--- src/rtl/arb_requester_pkg.sv ---
// arb_requester_pkg: shared types and defaults for the requester front end.
// Holds the per-channel FSM encoding and default parameter values.
package arb_requester_pkg;

    localparam int N_DEF       = 4;
    localparam int LEN_W_DEF   = 4;
    localparam int TIMEOUT_DEF = 16;
    localparam int GAP_DEF     = 1;

    typedef enum logic [1:0] {
        ST_IDLE = 2'b00,
        ST_REQ  = 2'b01,
        ST_GAP  = 2'b10,
        ST_ERR  = 2'b11
    } ch_state_e;

endpackage

--- src/rtl/arb_requester_if.sv ---
// arb_requester_if: bundle between bus-master clients / arbiter and the requester.
// slave: requester side (start, len, grant, clr_err in; req, beat, busy, done,
// timeout_err, gnt_err out). master: the mirror image for clients/arbiter.
interface arb_requester_if
    import arb_requester_pkg::*;
#(
    parameter int N     = N_DEF,
    parameter int LEN_W = LEN_W_DEF
) ();

    logic [N-1:0]       start;
    logic [N*LEN_W-1:0] len;
    logic [N-1:0]       grant;
    logic [N-1:0]       clr_err;
    logic [N-1:0]       req;
    logic [N-1:0]       beat;
    logic [N-1:0]       busy;
    logic [N-1:0]       done;
    logic [N-1:0]       timeout_err;
    logic               gnt_err;

    modport slave (
        input  start, len, grant, clr_err,
        output req, beat, busy, done, timeout_err, gnt_err
    );

    modport master (
        output start, len, grant, clr_err,
        input  req, beat, busy, done, timeout_err, gnt_err
    );

endinterface

--- src/rtl/arb_req_channel.sv ---
// arb_req_channel: one requester channel (IDLE/REQ/GAP/ERR) with beat, wait
// and gap counters. Ports: clk, rst (sync, active low), start_i, len_i,
// grant_i, clr_err_i in; req_o, busy_o, done_o, timeout_err_o out.
module arb_req_channel
    import arb_requester_pkg::*;
#(
    parameter int LEN_W   = LEN_W_DEF,
    parameter int TIMEOUT = TIMEOUT_DEF,
    parameter int GAP     = GAP_DEF
) (
    input  logic             clk,
    input  logic             rst,
    input  logic             start_i,
    input  logic [LEN_W-1:0] len_i,
    input  logic             grant_i,
    input  logic             clr_err_i,
    output logic             req_o,
    output logic             busy_o,
    output logic             done_o,
    output logic             timeout_err_o
);

    localparam int REM_W  = LEN_W + 1;
    localparam int WCNT_W = $clog2(TIMEOUT) + 1;
    localparam int GAP_W  = (GAP > 1) ? $clog2(GAP) : 1;

    localparam logic [REM_W-1:0]  REM_ONE   = REM_W'(1);
    localparam logic [WCNT_W-1:0] WCNT_LAST = WCNT_W'(TIMEOUT - 1);
    localparam logic [GAP_W-1:0]  GAP_LAST  = GAP_W'((GAP > 0) ? GAP - 1 : 0);

    ch_state_e         state_q, state_d;
    logic [REM_W-1:0]  rem_q, rem_d;
    logic [WCNT_W-1:0] wcnt_q, wcnt_d;
    logic [GAP_W-1:0]  gcnt_q, gcnt_d;
    logic              done_q, done_d;

    always_ff @(posedge clk) begin
        if (!rst) begin
            state_q <= ST_IDLE;
            rem_q   <= '0;
            wcnt_q  <= '0;
            gcnt_q  <= '0;
            done_q  <= 1'b0;
        end else begin
            state_q <= state_d;
            rem_q   <= rem_d;
            wcnt_q  <= wcnt_d;
            gcnt_q  <= gcnt_d;
            done_q  <= done_d;
        end
    end

    always_comb begin
        state_d = state_q;
        rem_d   = rem_q;
        wcnt_d  = wcnt_q;
        gcnt_d  = gcnt_q;
        done_d  = 1'b0;
        unique case (state_q)
            ST_IDLE: begin
                if (start_i) begin
                    rem_d   = {1'b0, len_i} + REM_ONE;
                    wcnt_d  = '0;
                    state_d = ST_REQ;
                end
            end
            ST_REQ: begin
                if (grant_i) begin
                    rem_d  = rem_q - REM_ONE;
                    wcnt_d = '0;
                    if (rem_q == REM_ONE) begin
                        done_d  = 1'b1;
                        gcnt_d  = '0;
                        // With no gap the channel may accept a start right away.
                        state_d = (GAP > 0) ? ST_GAP : ST_IDLE;
                    end
                end else if (wcnt_q == WCNT_LAST) begin
                    state_d = ST_ERR;
                end else begin
                    wcnt_d = wcnt_q + WCNT_W'(1);
                end
            end
            ST_GAP: begin
                if (gcnt_q == GAP_LAST) begin
                    state_d = ST_IDLE;
                end else begin
                    gcnt_d = gcnt_q + GAP_W'(1);
                end
            end
            ST_ERR: begin
                // A start arriving with clr_err is dropped, not queued.
                if (clr_err_i) begin
                    state_d = ST_IDLE;
                end
            end
            default: state_d = ST_IDLE;
        endcase
    end

    assign req_o         = (state_q == ST_REQ);
    assign busy_o        = (state_q != ST_IDLE);
    assign timeout_err_o = (state_q == ST_ERR);
    assign done_o        = done_q;

endmodule

--- src/rtl/arb_requester.sv ---
// arb_requester: N independent requester channels plus a grant protocol checker.
// Ports: clk, rst (sync, active low), bus (arb_requester_if.slave).
module arb_requester
    import arb_requester_pkg::*;
#(
    parameter int N       = N_DEF,
    parameter int LEN_W   = LEN_W_DEF,
    parameter int TIMEOUT = TIMEOUT_DEF,
    parameter int GAP     = GAP_DEF
) (
    input logic              clk,
    input logic              rst,
    arb_requester_if.slave   bus
);

    logic [N-1:0] req_w;
    logic [N-1:0] busy_w;
    logic [N-1:0] done_w;
    logic [N-1:0] terr_w;
    logic         gnt_bad;
    logic         gnt_err_q, gnt_err_d;

    for (genvar g = 0; g < N; g++) begin : g_ch
        arb_req_channel #(
            .LEN_W   (LEN_W),
            .TIMEOUT (TIMEOUT),
            .GAP     (GAP)
        ) u_ch (
            .clk           (clk),
            .rst           (rst),
            .start_i       (bus.start[g]),
            .len_i         (bus.len[g*LEN_W +: LEN_W]),
            .grant_i       (bus.grant[g]),
            .clr_err_i     (bus.clr_err[g]),
            .req_o         (req_w[g]),
            .busy_o        (busy_w[g]),
            .done_o        (done_w[g]),
            .timeout_err_o (terr_w[g])
        );
    end

    // Violation: a grant without a request, or more than one grant bit.
    always_comb begin
        gnt_bad   = (|(bus.grant & ~req_w)) ||
                    (|(bus.grant & (bus.grant - N'(1))));
        gnt_err_d = gnt_err_q | gnt_bad;
    end

    always_ff @(posedge clk) begin
        if (!rst) begin
            gnt_err_q <= 1'b0;
        end else begin
            gnt_err_q <= gnt_err_d;
        end
    end

    assign bus.req         = req_w;
    assign bus.beat        = req_w & bus.grant;
    assign bus.busy        = busy_w;
    assign bus.done        = done_w;
    assign bus.timeout_err = terr_w;
    assign bus.gnt_err     = gnt_err_q;

endmodule

--- src/flat_wrapper.sv ---
// flat-port wrapper written by rule: the top's interface ports become plain ports
module arb_requester_flat import arb_requester_pkg::*;
#(
    parameter int N       = N_DEF,
    parameter int LEN_W   = LEN_W_DEF,
    parameter int TIMEOUT = TIMEOUT_DEF,
    parameter int GAP     = GAP_DEF
)
  (clk, rst, bus_start, bus_len, bus_grant, bus_clr_err, bus_req, bus_beat, bus_busy, bus_done, bus_timeout_err, bus_gnt_err);
  arb_requester_if #(.N(N), .LEN_W(LEN_W)) bus_i ();
  input logic clk;
  input logic rst;
  input wire logic [$bits(bus_i.start)-1:0] bus_start;
  input wire logic [$bits(bus_i.len)-1:0] bus_len;
  input wire logic [$bits(bus_i.grant)-1:0] bus_grant;
  input wire logic [$bits(bus_i.clr_err)-1:0] bus_clr_err;
  output wire logic [$bits(bus_i.req)-1:0] bus_req;
  output wire logic [$bits(bus_i.beat)-1:0] bus_beat;
  output wire logic [$bits(bus_i.busy)-1:0] bus_busy;
  output wire logic [$bits(bus_i.done)-1:0] bus_done;
  output wire logic [$bits(bus_i.timeout_err)-1:0] bus_timeout_err;
  output wire logic [$bits(bus_i.gnt_err)-1:0] bus_gnt_err;
  assign bus_i.start = bus_start;
  assign bus_i.len = bus_len;
  assign bus_i.grant = bus_grant;
  assign bus_i.clr_err = bus_clr_err;
  assign bus_req = bus_i.req;
  assign bus_beat = bus_i.beat;
  assign bus_busy = bus_i.busy;
  assign bus_done = bus_i.done;
  assign bus_timeout_err = bus_i.timeout_err;
  assign bus_gnt_err = bus_i.gnt_err;
  arb_requester #(.N(N), .LEN_W(LEN_W), .TIMEOUT(TIMEOUT), .GAP(GAP)) u_core (.clk(clk), .rst(rst), .bus(bus_i));
endmodule
--- config.mk ---
export PLATFORM = asap7
export DESIGN_NAME = arb_requester_flat
export DESIGN_NICKNAME = d
export VERILOG_FILES = /design/src/rtl/arb_requester_pkg.sv /design/src/rtl/arb_requester_if.sv /design/src/rtl/arb_req_channel.sv /design/src/rtl/arb_requester.sv /design/src/flat_wrapper.sv
export SDC_FILE = /design/constraint.sdc
export NUM_CORES = 1
export LEC_CHECK = 0
export BUFFER_PORTS_ARGS = -buffer_cell BUFx2_ASAP7_75t_R
export CAP_MARGIN = 20
export CORE_MARGIN = 1
export CORE_UTILIZATION = 59
export CORNER = WC
export DETAILED_ROUTE_END_ITERATION = 16
export GPL_TIMING_DRIVEN = 0
export PLACE_DENSITY = 0.84
export SLEW_MARGIN = 5
export SYNTH_ARGS = -nofsm -noshare
export SYNTH_HDL_FRONTEND = slang
export SYNTH_SLANG_ARGS = --single-unit
--- constraint.sdc ---
# times in ps, capacitances in fF
create_clock -name clk -period 475 [get_ports clk]
set_clock_uncertainty 5 [all_clocks]
set_input_delay 47.5 -clock clk [delete_from_list [all_inputs] [get_ports clk]]
set_output_delay 47.5 -clock clk [all_outputs]
set_load 2 [all_outputs]
-- After elaboration in Yosys (flattened, before gate mapping)
Index checks and enable logic that the tools add are counted.
- memories kept: 0
- bits in read-only memories: 0
- register bits after elaboration: 57
- RAM bits: 0
- bits in latches: 0
- multiplexer cells: 76
- equality and inequality tests: 52
- multipliers: 0
- shifts and indexed selects: 0
- div/mod/pow operators: 0
- reductions and logical operators: 39
- bitwise operators: 5
- order comparisons: 0
- add/sub/neg operators: 17
- operator list (kind ; count):
    5-bit 2-to-1 mux ; 20
    5-bit case mux with 2 select lines ; 8
    2-bit 2-to-1 mux ; 24
    3-bit AND reduction ; 16
    2-bit inequality test (second input constant) ; 16
    2-bit case mux with 4 select lines ; 4
    3-bit by 2-bit inequality test with 1-bit output (second input constant) ; 8
    2-bit nonzero test ; 12
    4-bit by 1-bit adder with 5-bit output (second input constant) ; 4
    5-bit by 1-bit adder with 5-bit output (second input constant) ; 4
    5-bit by 1-bit == test with 1-bit output (second input constant) ; 4
    5-bit by 4-bit == test with 1-bit output (second input constant) ; 4
    5-bit AND reduction ; 4
    5-bit by 1-bit subtractor with 5-bit output (second input constant) ; 4
    2-bit == test (second input constant) ; 8
    1-bit 2-to-1 mux ; 16
    4-bit bitwise AND ; 3
    3-bit inequality test (second input constant) ; 4
    2-bit by 1-bit == test with 1-bit output (second input constant) ; 4
    2-bit zero test ; 4
    2-bit by 1-bit inequality test with 1-bit output (second input constant) ; 4
    1-bit case mux with 2 select lines ; 4
    4-bit OR reduction ; 2
    1-bit adder (second input constant) ; 4
    4 further kinds ; 4

-- Logic depth before layout (Yosys ltp)
Gate-level depths: netlist of the first run.
- depth in word-level cells: 6
- depth in mapped cells: 8
- gate-level depth less buffers: 6

-- Cells and area by module
From an unflattened synthesis of the first run, not the netlist that was laid out.
- cells, all modules: 417
- area, all modules: 50.651 um^2
- modules (own cells, without submodules) (module ; sequential area each (um^2) ; area an instance (um^2) ; cells an instance ; instances):
    arb_req_channel at u_core.g_ch[0].u_ch ... ; 3.791 ; 12.218 ; 100 ; 3
    arb_req_channel at u_core.g_ch[3].u_ch ; 3.791 ; 12.203 ; 100 ; 1
    arb_requester ; 0.292 ; 1.793 ; 17 ; 1

-- Worst setup path before layout of the first run
Ideal clock, no wire load.
- path type: register -> register
- start: register u_core.g_ch[1].u_ch.wcnt_q[0]
- end: register u_core.g_ch[1].u_ch.wcnt_q[0]
- library setup time: 29.9 ps
- data arrival time: 329.5 ps
- data required time: 440.1 ps
- slack: 110.6 ps
- buffers on the path: 0
- cell stages (with the launch flop): 6
- cell sequence: DFFHQNx1 > OR3x1 > OR3x1 > AO22x1 > OA21x2 > NOR2x1
- longest elaborated chain between the ends: 4
- elaborated cells on any way between the ends: 7
- classes of those cells: 1 x add/sub; 2 x eq/ne; 3 x mux; 1 x reduce/logical
- ends and longest elaborated chain (element ; RTL line ; RTL):
    start: declaration ; arb_req_channel.sv:33 ; logic [WCNT_W-1:0] wcnt_q, wcnt_d;
    start signal: assignment ; arb_req_channel.sv:47 ; wcnt_q <= wcnt_d;
    5-bit by 1-bit adder with 5-bit output ; arb_req_channel.sv:80 ; wcnt_d = wcnt_q + WCNT_W'(1);
    5-bit 2-to-1 mux ; arb_req_channel.sv:77 ; end else if (wcnt_q == WCNT_LAST) begin
    5-bit 2-to-1 mux ; arb_req_channel.sv:68 ; if (grant_i) begin
    5-bit case mux with 2 select lines ; arb_req_channel.sv:59 ; unique case (state_q)
Several ways; a longest one is shown, not always the timed one. The select of a mux whose other input is x is not followed.
A chain may end at the register's enable or synchronous reset.

-- Worst setup path in the final report of the first run
- start: register u_core.g_ch[1].u_ch.state_q[0]
- end: output bus_req[1]
- longest elaborated chain between the ends: 1
- ends and longest elaborated chain (element ; RTL line ; RTL):
    start: declaration ; arb_req_channel.sv:31 ; ch_state_e state_q, state_d;
    start signal: assignment ; arb_req_channel.sv:45 ; state_q <= state_d;
    2-bit by 1-bit == test with 1-bit output ; arb_req_channel.sv:100 ; assign req_o = (state_q == ST_REQ);
    end: declaration ; flat_wrapper.sv:17 ; output wire logic [$bits(bus_i.req)-1:0] bus_req;
Every way passes these cells.

==> results of run 1 <==
-- tightest hold or removal path: stages --
cell and delay (ps):
BUFx2 27, AO21x1 30, AOI221x1 21
-- metrics by stage --
stage	hold WS [ps]	setup WS [ps]
after floorplan	45.4	111
after detailed placement	75.3	93.7
after global routing	0.701	22.1
final	1.17	40.2
after CTS	0.0588	13.3
after global placement	74.6	95.6
-- sequential cells by signal, summed over array words and instances, names as in the netlist --
signal and count:
u_core.bus.gnt_err 1, u_core.g_ch.u_ch.state_q 8, u_core.g_ch.u_ch.done_o 4, u_core.g_ch.u_ch.wcnt_q 20, u_core.g_ch.u_ch.rem_q 20
-- layout make-up --
type	instances	area, µm²
Multi-Input combinational cell	282	29.4
Fill cell	464	26.5
Sequential cell	53	15.5
Timing Repair Buffer	58	4.23
Buffer	46	3.89
Inverter	51	2.42
Tap cell	68	1.98
Clock buffer	8	0.846
-- path summary, 6_finish.rpt --
path | from | endpoint | slack, ps | cells past startpoint
hold reg to reg | u_core.g_ch[1].u_ch.wcnt_q[4] | u_core.g_ch[1].u_ch.wcnt_q[4] | 72 | 1
hold / removal | bus_len[0] | u_core.g_ch[0].u_ch.rem_q[0] | 1 | 3
setup reg to reg | u_core.g_ch[0].u_ch.wcnt_q[0] | u_core.g_ch[0].u_ch.wcnt_q[3] | 85 | 6
setup / recovery | u_core.g_ch[1].u_ch.state_q[0] | bus_req[1] | 40 | 6
-- layout by cell type (no fill, tap or decap), drive strengths merged, types with 2 or more instances in the layout --
cell / count
OAI22: 2
NOR2: 11
AOI21: 11
AND5: 3
OA21: 38
OR3: 22
XNOR2: 7
AOI221: 2
OR4: 3
AND4: 10
BUF: 112
AO22: 2
NAND2: 26
OA211: 18
AO221: 2
AND3: 37
OR2: 3
DFFHQN: 53
AOI211: 3
INV: 51
AO21: 29
XOR2: 7
AND2: 20
OAI21: 15
AO32: 7
-- power by group through the flow --
stage	Combinational (W)	Clock [W]	Sequential, W
CTS	0.000124	0.0000567	0.000128
global route	0.000130	0.0000595	0.000129
finish	0.000124	0.0000564	0.000128
detailed placement	0.000123	0	0.000132
floorplan	0.000103	0	0.000131
global placement	0.000121	0	0.000132
-- logic make-up (layout without fill, tap and decap cells) --
group | after synthesis | count (layout) | share of synthesized area [%]
xor+xnor | 14 | 14 | 4.39
flops | 53 | 53 | 30.2
simple gates | 136 | 136 | 24.5
compound gates | 132 | 132 | 28.6
buf+inv | 97 | 163 | 12.3
-- per-layer routing --
| metal | routed length (µm) | vias to the layer above | track usage (%) |
|---|---|---|---|
| M7 | 0 | - | 0 |
| M6 | 0 | 0 | 0 |
| M5 | 28 | 2 | 2.27 |
| M4 | 73 | 34 | 2.44 |
| M3 | 465 | 180 | 19.5 |
| M2 | 351 | 2126 | 19.6 |
| M1 | - | 1609 | - |
-- repair_timing --
action / 4_1_cts / 5_1_grt
hold endpoints to repair: 5 / 3
hold buffers: 5 / 3
setup endpoints to repair: 0 / 1
resized for setup: 0 / 1
==> results.yml, run 1 <==
sta:
  finalHoldViolCount: 0
  fmax_mhz: 2300
  worst_pin_slew_ps: 154
  fin_crit_sh_pct: 91.5
  slew_viol_final: 0
  max-slew-margin-rel_pct: 52.0
  rsz0062_at_grt: "false"
  final-setup-viol-count: 0
  fin_crit_ps: 435
  setup_tns_ps: 0
setup_path:
  path_cells: "BUFx6f -> INVx2 -> NAND2x2 -> INVx2 -> BUFx2 -> BUFx2"
  crit_buf_inv: 5
  cp_max_fo: 9
  cp.required_ps: 423
  critPathTopFamily: "buffers and inverters"
  slowest_delay_ps: 94
  cp_slowest_cell: "DFFHQNx1"
  worstPathArrival_ps: 382
  start_kind: "flip-flop"
  crit_type: "reg -> out"
  critPathCaptureType: "primary output"
synth:
  synth_ff_type: "DFFHQNx1"
  synthTopCellsByArea: "DFFHQNx1 30%, OA21x2 7.6%, AND3x1 6.3%"
  yosysWarnings: 1
  ys_ff_latch: 53
  yosys.area.top_type_share_pct: 30.2
  synthTopCellsByCount: "53 x DFFHQNx1, 44 x INVx1, 38 x OA21x2"
  yosys.area.top_type: "DFFHQNx1"
  syn_nets: 462
  synth_cells: 432
  syn_area_um2: 51.1
  synth_cell_types: 38
  async_reset_ff_share_pct: 0
  syn_avg_cell_area_um2: 0.118
  synth_most_common_cell: "DFFHQNx1"
  ys_seq_area_share_pct: 30.2
routing:
  drt_iter0_markers: 67
  drt_wl_total_um: 918
  post_drt_wl_per_cell_um: 1.62
  drc: 0
  ant_nets: 0
  avgViaCountPerCell: 6.98
  num_vias: 3951
  dr.pass1.iters: 4
grt:
  grt_usage_pct: 9.05
  first_global_vias: 3705
  grt_max_degree: 16
  overflow: 0
  grt_pass1_wl_um: 1540
die:
  die-area_um2: 128
  placementRows: 34
  initial_core_util_pct: 60.3
  coreArea_um2: 84.8
  die_h_um: 11.3
  ios: 51
  die_width_um: 11.3
status:
  status: "complete, no violations"
run:
  cap_violations: 0
clock_network:
  cts_tree: "done"
  htree_levels: 2
  path_clk_slew_ps: 73
  cts_buffers: 5
  postCtsSetupRepairBufs: 0
  clockBufferDepth: 2
  clock-root-buffer: "BUFx2"
  insertion_delay_ps: 87
  cts.sinks: 53
cells_and_area:
  antenna_cells: 0
  nNetsFinal: 527
  layout.cells.non_filler: 566
  final_util_pct: 68.7
  synthToLayoutAreaGrowth_pct: 13.9
  fin_area_um2: 58.2
  drive_above_1_share_pct: 44.0
place:
  globalplace.congestion: 0.538
  place_area_um2: 56.8
  placed_cells: 550
  dp_hpwl_um: 705
  portBuffers: 50
power_and_ir_drop:
  finalPower_w: 0.000308
  switchingPower_w: 0.000102
  irDropWorstVdd_uv: 2020
  pwr_density_cell_nw_per_um2: 5290
  p_seq_share_pct: 41.4
  swShare_pct: 33.1
  clock_power_share_pct: 18.3
  pwr-share-comb_pct: 40.3
  p_int_w: 0.000206
  p_leak_nw: 724
hold_path:
  hold_path.class: "in -> reg"
Note: power is estimated with default switching activity, not from simulation.
==> inputs of run 2 (changes only) <==
--- a/config.mk
+++ b/config.mk
@@ -7,7 +7,7 @@
 export LEC_CHECK = 0
 export BUFFER_PORTS_ARGS = -buffer_cell BUFx2_ASAP7_75t_R
 export CAP_MARGIN = 20
-export CORE_MARGIN = 1
+export CORE_MARGIN = 1.2
 export CORE_UTILIZATION = 59
 export CORNER = WC
 export DETAILED_ROUTE_END_ITERATION = 16
==> constraint.sdc (replaced) <==
# times in ps, capacitances in fF
create_clock -name clk -period 430 [get_ports clk]
set_clock_uncertainty 5 [all_clocks]
set_input_delay 43 -clock clk [delete_from_list [all_inputs] [get_ports clk]]
set_output_delay 43 -clock clk [all_outputs]
set_load 2 [all_outputs]
==> run 2 against run 1 <==
- setup slack got worse by 26 ps
- total power rose by 14%
- sequential cell count unchanged
- sequential share of layout area decreased by 0.58 points
- combinational power is 15% higher
- clock power is 23% higher
- count of clock-buffer cells in the layout decreased by 1
==> results.yml, run 2 (synthesis results as in run 1) <==
place:
  dp_hpwl_um: 704
  portBuffers: 50
  placed_cells: 548
  globalplace.congestion: 0.569
clock_network:
  clock-root-buffer: "BUFx2"
  cts_tree: "done"
  insertion_delay_ps: 90
  cts.sinks: 53
  htree_levels: 2
  clockBufferDepth: 2
  cts_buffers: 5
  path_clk_slew_ps: 77
grt:
  grt_pass1_wl_um: 1570
  grt_usage_pct: 8.41
  overflow: 0
  grt_max_degree: 17
  first_global_vias: 3631
setup_path:
  cp_max_fo: 10
  cp.required_ps: 382
  crit_type: "reg -> out"
  worstPathArrival_ps: 368
  start_kind: "flip-flop"
  critPathCaptureType: "primary output"
cells_and_area:
  nNetsFinal: 543
  final_util_pct: 72.4
  antenna_cells: 0
  regArea_um2: 15.5
  top_regs: "u_core.g_ch.u_ch.rem_q x20, u_core.g_ch.u_ch.wcnt_q x20, u_core.g_ch.u_ch.state_q x8"
  layout.cells.non_filler: 580
  drive_above_1_share_pct: 45.9
  fill_cells: 464
  final_common_cell: "BUFx2"
  final_cell_mix: "112 x BUFx2, 53 x DFFHQNx1, 43 x INVx1"
  synthToLayoutAreaGrowth_pct: 16.5
  multi_input_area_um2: 29.4
routing:
  post_drt_wl_per_cell_um: 1.63
  drt_iter0_markers: 99
  drt_wl_total_um: 944
  drc: 0
  avgViaCountPerCell: 7.00
  num_vias: 4061
  ant_nets: 0
  dr.pass1.iters: 4
die:
  ios: 51
  die-area_um2: 137
  coreArea_um2: 82.3
  initial_core_util_pct: 62.1
  die_h_um: 11.7
  die_width_um: 11.7
  placementRows: 33
sta:
  final-setup-viol-count: 0
  rsz0062_at_grt: "true"
  worst_pin_slew_ps: 154
  finalHoldViolCount: 0
  max-slew-margin-rel_pct: 51.9
  slew_viol_final: 0
  fmax_mhz: 2400
  fin_crit_ps: 416
  fin_crit_sh_pct: 96.7
  setup_tns_ps: 0
  worst_hold_slack_ps: 2.99
hold_path:
  hold_path.class: "in -> reg"
power_and_ir_drop:
  p_leak_nw: 747
  pwr_density_cell_nw_per_um2: 5910
  irDropWorstVdd_uv: 2220
run:
  cap_violations: 0
status:
  status: "complete, no violations"
[run 2: worst paths after layout]
kind | from | end | slack (ps) | depth (start not counted)
worst max register to register | u_core.g_ch[1].u_ch.wcnt_q[0] | u_core.g_ch[1].u_ch.wcnt_q[3] | 31 | 5
worst min-delay path | bus_start[2] | u_core.g_ch[2].u_ch.wcnt_q[4] | 3 | 3
worst max-delay path | u_core.g_ch[2].u_ch.state_q[0] | bus_req[2] | 14 | 6
worst min register to register | u_core.g_ch[2].u_ch.wcnt_q[4] | u_core.g_ch[2].u_ch.wcnt_q[4] | 73 | 1
[run 2: area by class of cell]
type | instances | share of cell area, %
tap | 66 | 3.23
buffer | 46 | 6.54
inverter | 51 | 4.09
clock inverter | 1 | 0.122
timing repair buffer | 74 | 9.11
clock buffer | 7 | 1.54
sequential | 53 | 26.0
multi-input combinational | 282 | 49.4
[run 2: repair_timing]
action / 4_1_cts / 5_1_grt
setup endpoints to repair: 1 / 6
endpoints found under the hold margin: 6 / 3
pin swaps: 1 / 0
cloned: 0 / 0
setup buffers: 1 / 10
resized for setup: 1 / 1
hold buffers: 10 / 3
[run 2: metal layers]
metal / GRT usage [%] / vias up / routed length, µm
M7: 0 / - / 0
M6: 0 / 0 / 0
M2: 18.7 / 2173 / 362
M5: 2.17 / 0 / 37
M3: 17.5 / 210 / 469
M1: - / 1641 / -
M4: 2.31 / 37 / 75
[run 2: worst max-delay path, cell delays in order (launching register included)]
cell	delay, ps
DFFHQNx1	95
BUFx6f	37
INVx4	17
NAND2x2	39
INVx2	25
BUFx2	33
BUFx2	32
[run 2: where the power goes]
part | switching (W) | internal [W] | total (W)
registers | 0.00000995 | 0.000131 | 0.000141
clock network | 0.0000375 | 0.0000319 | 0.0000694
logic | 0.0000681 | 0.0000729 | 0.000142
total | 0.000116 | 0.000236 | 0.000352
[run 2: metrics by stage]
stage / setup WS (ps) / total power [W] / instance area (µm²)
after floorplan: 65.6 / 0.000258 / 51.1
after global placement: 50.6 / 0.000280 / 56.7
after detailed placement: 49.5 / 0.000281 / 56.7
after CTS: 2.39 / 0.000348 / 58.6
after global routing: -4.08 / 0.000363 / 59.5
final: 14.1 / 0.000352 / 59.5
==> inputs of run 3 (changes only) <==
--- a/config.mk
+++ b/config.mk
@@ -12,8 +12,10 @@
 export CORNER = WC
 export DETAILED_ROUTE_END_ITERATION = 16
 export GPL_TIMING_DRIVEN = 0
-export PLACE_DENSITY = 0.84
+export PLACE_DENSITY = 0.85
 export SLEW_MARGIN = 5
 export SYNTH_ARGS = -nofsm -noshare
 export SYNTH_HDL_FRONTEND = slang
+export SYNTH_HIERARCHICAL = 1
+export SYNTH_MINIMUM_KEEP_SIZE = 0
 export SYNTH_SLANG_ARGS = --single-unit
==> run 3 against run 2 <==
- utilization about the same
- wire length shrank 0.74%
- setup slack improved by 9.2 ps
- fmax is 2.3% higher
- clock power increased by 17%
- first-iteration DRC count shrank 12%
- non-clock buffer count is 27 lower
- combinational power decreased by 25%
- via count down 1.9%
- sequential share of layout area increased by 0.16 points
- count of clock-buffer cells in the layout increased by 1
- die area decreased by 0.75%
- largest power group is now sequential cells
- highest routed layer unchanged
==> results.yml, run 3 <==
die:
  coreArea_um2: 81.8
  ios: 51
  die_width_um: 11.7
  die-area_um2: 136
  placementRows: 33
  die_h_um: 11.7
  initial_core_util_pct: 61.9
routing:
  dr.pass1.iters: 4
  drt_wl_total_um: 937
  drt_iter0_markers: 87
  num_vias: 3984
  post_drt_wl_per_cell_um: 1.66
  ant_nets: 0
  avgViaCountPerCell: 7.06
  drc: 0
power_and_ir_drop:
  pwr-share-comb_pct: 32.8
  switchingPower_w: 0.0000970
  p_seq_share_pct: 42.0
  swShare_pct: 30.1
  irDropWorstVdd_uv: 2120
  pwr_density_cell_nw_per_um2: 5440
  p_int_w: 0.000224
  clock_power_share_pct: 25.2
  p_leak_nw: 733
setup_path:
  cp_max_fo: 9
  start_kind: "flip-flop"
  cp.required_ps: 382
  rrSetupSlack_ps: 33
  worstPathArrival_ps: 359
  cp_common_cell: "INVx4"
  crit_path_end: "bus_beat[0]"
  cp_slowest_cell: "DFFHQNx1"
  critPathCaptureType: "primary output"
  critPathLaunch: "u_core/g_ch[0].u_ch/state_q[0]"
  reg2reg_to: "u_core/g_ch[2].u_ch/wcnt_q[1]"
  timing.rr.start: "u_core/g_ch[2].u_ch/wcnt_q[0]"
  r2r_cells: 5
  slowest_delay_ps: 95
  crit_type: "reg -> out"
  path_cells: "BUFx6f -> INVx4 -> NAND2x2 -> INVx4 -> AND2x2 -> BUFx2"
  critPathTopFamily: "buffers and inverters"
  crit_buf_inv: 4
  crit_cells: 6
cells_and_area:
  final_util_pct: 72.4
  antenna_cells: 0
  final_cell_mix: "85 x BUFx2, 56 x INVx1, 53 x DFFHQNx1"
  fill_cells: 474
  final_common_cell: "BUFx2"
  synthToLayoutAreaGrowth_pct: 16.8
  drive_above_1_share_pct: 46.4
  top_regs: "u_core/g_ch.u_ch/rem_q x20, u_core/g_ch.u_ch/wcnt_q x20, u_core/g_ch.u_ch/state_q x8"
  nNetsFinal: 527
sta:
  setup_tns_ps: 0
  slew_viol_final: 0
  fmax_mhz: 2460
  worst_pin_slew_ps: 97.9
  fin_crit_ps: 407
  finalHoldViolCount: 0
  fin_crit_sh_pct: 94.6
  rsz0062_at_grt: "false"
  max-slew-margin-rel_pct: 69.4
  final-setup-viol-count: 0
grt:
  first_global_vias: 3722
  overflow: 0
  grt_pass1_wl_um: 1580
  grt_usage_pct: 8.46
  grt_max_degree: 19
status:
  status: "complete, no violations"
synth:
  synth_ff_type: "DFFHQNx1"
  yosysWarnings: 37
  ys_ff_latch: 53
  synth_comb_area_leader: "compound AO/OA/AOI/OAI gates"
  yosys.area.top_type: "DFFHQNx1"
  synth_cells: 417
  synthAdderAreaFrac_pct: 0
  syn_nets: 447
  ys_seq_area_share_pct: 30.5
  synthTopCellsByArea: "DFFHQNx1 31%, OA21x2 8.7%, AO21x1 5.9%"
  syn_avg_cell_area_um2: 0.121
  yosys.area.top_type_share_pct: 30.5
  syn_area_um2: 50.7
  yosys.area_share.xor_xnor_pct: 3.80
  synthTopCellsByCount: "56 x INVx1, 53 x DFFHQNx1, 43 x OA21x2"
  synth_compound_area_share_pct: 32.2
  synth_cell_types: 35
  synth-simple-area-share_pct: 22.9
  synth_most_common_cell: "INVx1"
  async_reset_ff_share_pct: 0
hold_path:
  hold_path.class: "in -> reg"
  min-delay-start: "bus_start[3]"
place:
  portBuffers: 50
  globalplace.congestion: 0.550
  dp_hpwl_um: 689
clock_network:
  cts_buffers: 5
  cts_tree: "done"
  cts.sinks: 53
  clock-root-buffer: "BUFx2"
  insertion_delay_ps: 91
  htree_levels: 2
  clockBufferDepth: 2
  path_clk_slew_ps: 77
run:
  cap_violations: 0
==> run 3: cell types whose count changed in the layout (fill, tap and decap cells not counted), sizes merged, moves of 4 or more <==
cell / change
OR2: +6
OA21: +5
INV: +12
AND3: -16
AO21: +5
NOR2: -5
BUF: -26
AO33: +5
AO32: -7
OR4: +4
==> run 3: per-layer routing <==
| layer | wire, µm | GRT usage, % |
|---|---|---|
| M2 | 351 | 18.4 |
| M3 | 475 | 17.8 |
| M4 | 75 | 1.79 |
| M5 | 35 | 2.91 |
| M6 | 0 | 0 |
| M7 | 0 | 0 |
==> run 3: worst min path at each step <==
stage,endpoint,slack [ps],depth (start not counted)
6_report,u_core/g_ch[3].u_ch/state_q[0],3,4
5_1_grt,u_core/g_ch[2].u_ch/state_q[1],0.6,4
4_1_cts,u_core/g_ch[0].u_ch/done_o,2,3
3_5_place_dp,u_core/g_ch[3].u_ch/state_q[1],84,3
3_3_place_gp,u_core/g_ch[3].u_ch/state_q[1],83,3
2_1_floorplan,u_core/g_ch[0].u_ch/done_o,41,1
==> run 3: power by group through the flow <==
stage	combinational (W)	clock, W	sequential (W)
after floorplan	0.0000835	0	0.000138
after global placement	0.0000992	0	0.000139
after detailed placement	0.000100	0	0.000140
after CTS	0.000103	0.0000807	0.000135
after global routing	0.000111	0.0000837	0.000136
final	0.000106	0.0000811	0.000135
==> run 3: area by class of cell <==
cell class	instances	area, µm²	area share (%)
multi-input cells	280	29.9	50.5
flip-flops and latches	53	15.5	26.1
repair buffers	73	5.34	9.02
inverters	64	3.13	5.30
plain buffers	20	2.22	3.74
well taps	66	1.92	3.25
clock buffers	8	1.21	2.04
==> run 3: cell families (layout without fill, tap and decap cells) <==
family,after synthesis,after routing
simple gates,124,124
xor+xnor,12,12
compound gates,144,144
flops,53,53
buf+inv,84,165
==> run 3: what timing repair did <==
| action | CTS | global route |
|---|---|---|
| setup endpoints to repair | 1 | 5 |
| gates resized for setup | 0 | 1 |
| pin swaps | 0 | 3 |
| setup buffers | 2 | 7 |
| endpoints found under the hold margin | 15 | 1 |
| hold buffers | 13 | 1 |
==> run 3: stage by stage <==
stage	std cells	hold WS (ps)	setup WS, ps	total power (W)	instance area, µm²
2_1_floorplan	417	41.3	68.0	0.000222	50.7
3_3_place_gp	533	82.8	52.0	0.000239	56.2
3_5_place_dp	533	83.8	48.0	0.000240	56.2
4_1_cts	556	1.83	4.05	0.000319	58.5
5_1_grt	564	0.639	8.51	0.000331	59.2
6_report	564	2.65	23.3	0.000322	59.2
==> run 3: worst min-delay path, stage by stage <==
cell     delay (ps)
BUFx2            23
BUFx2            32
OAI21x1          19
AOI21x1          12
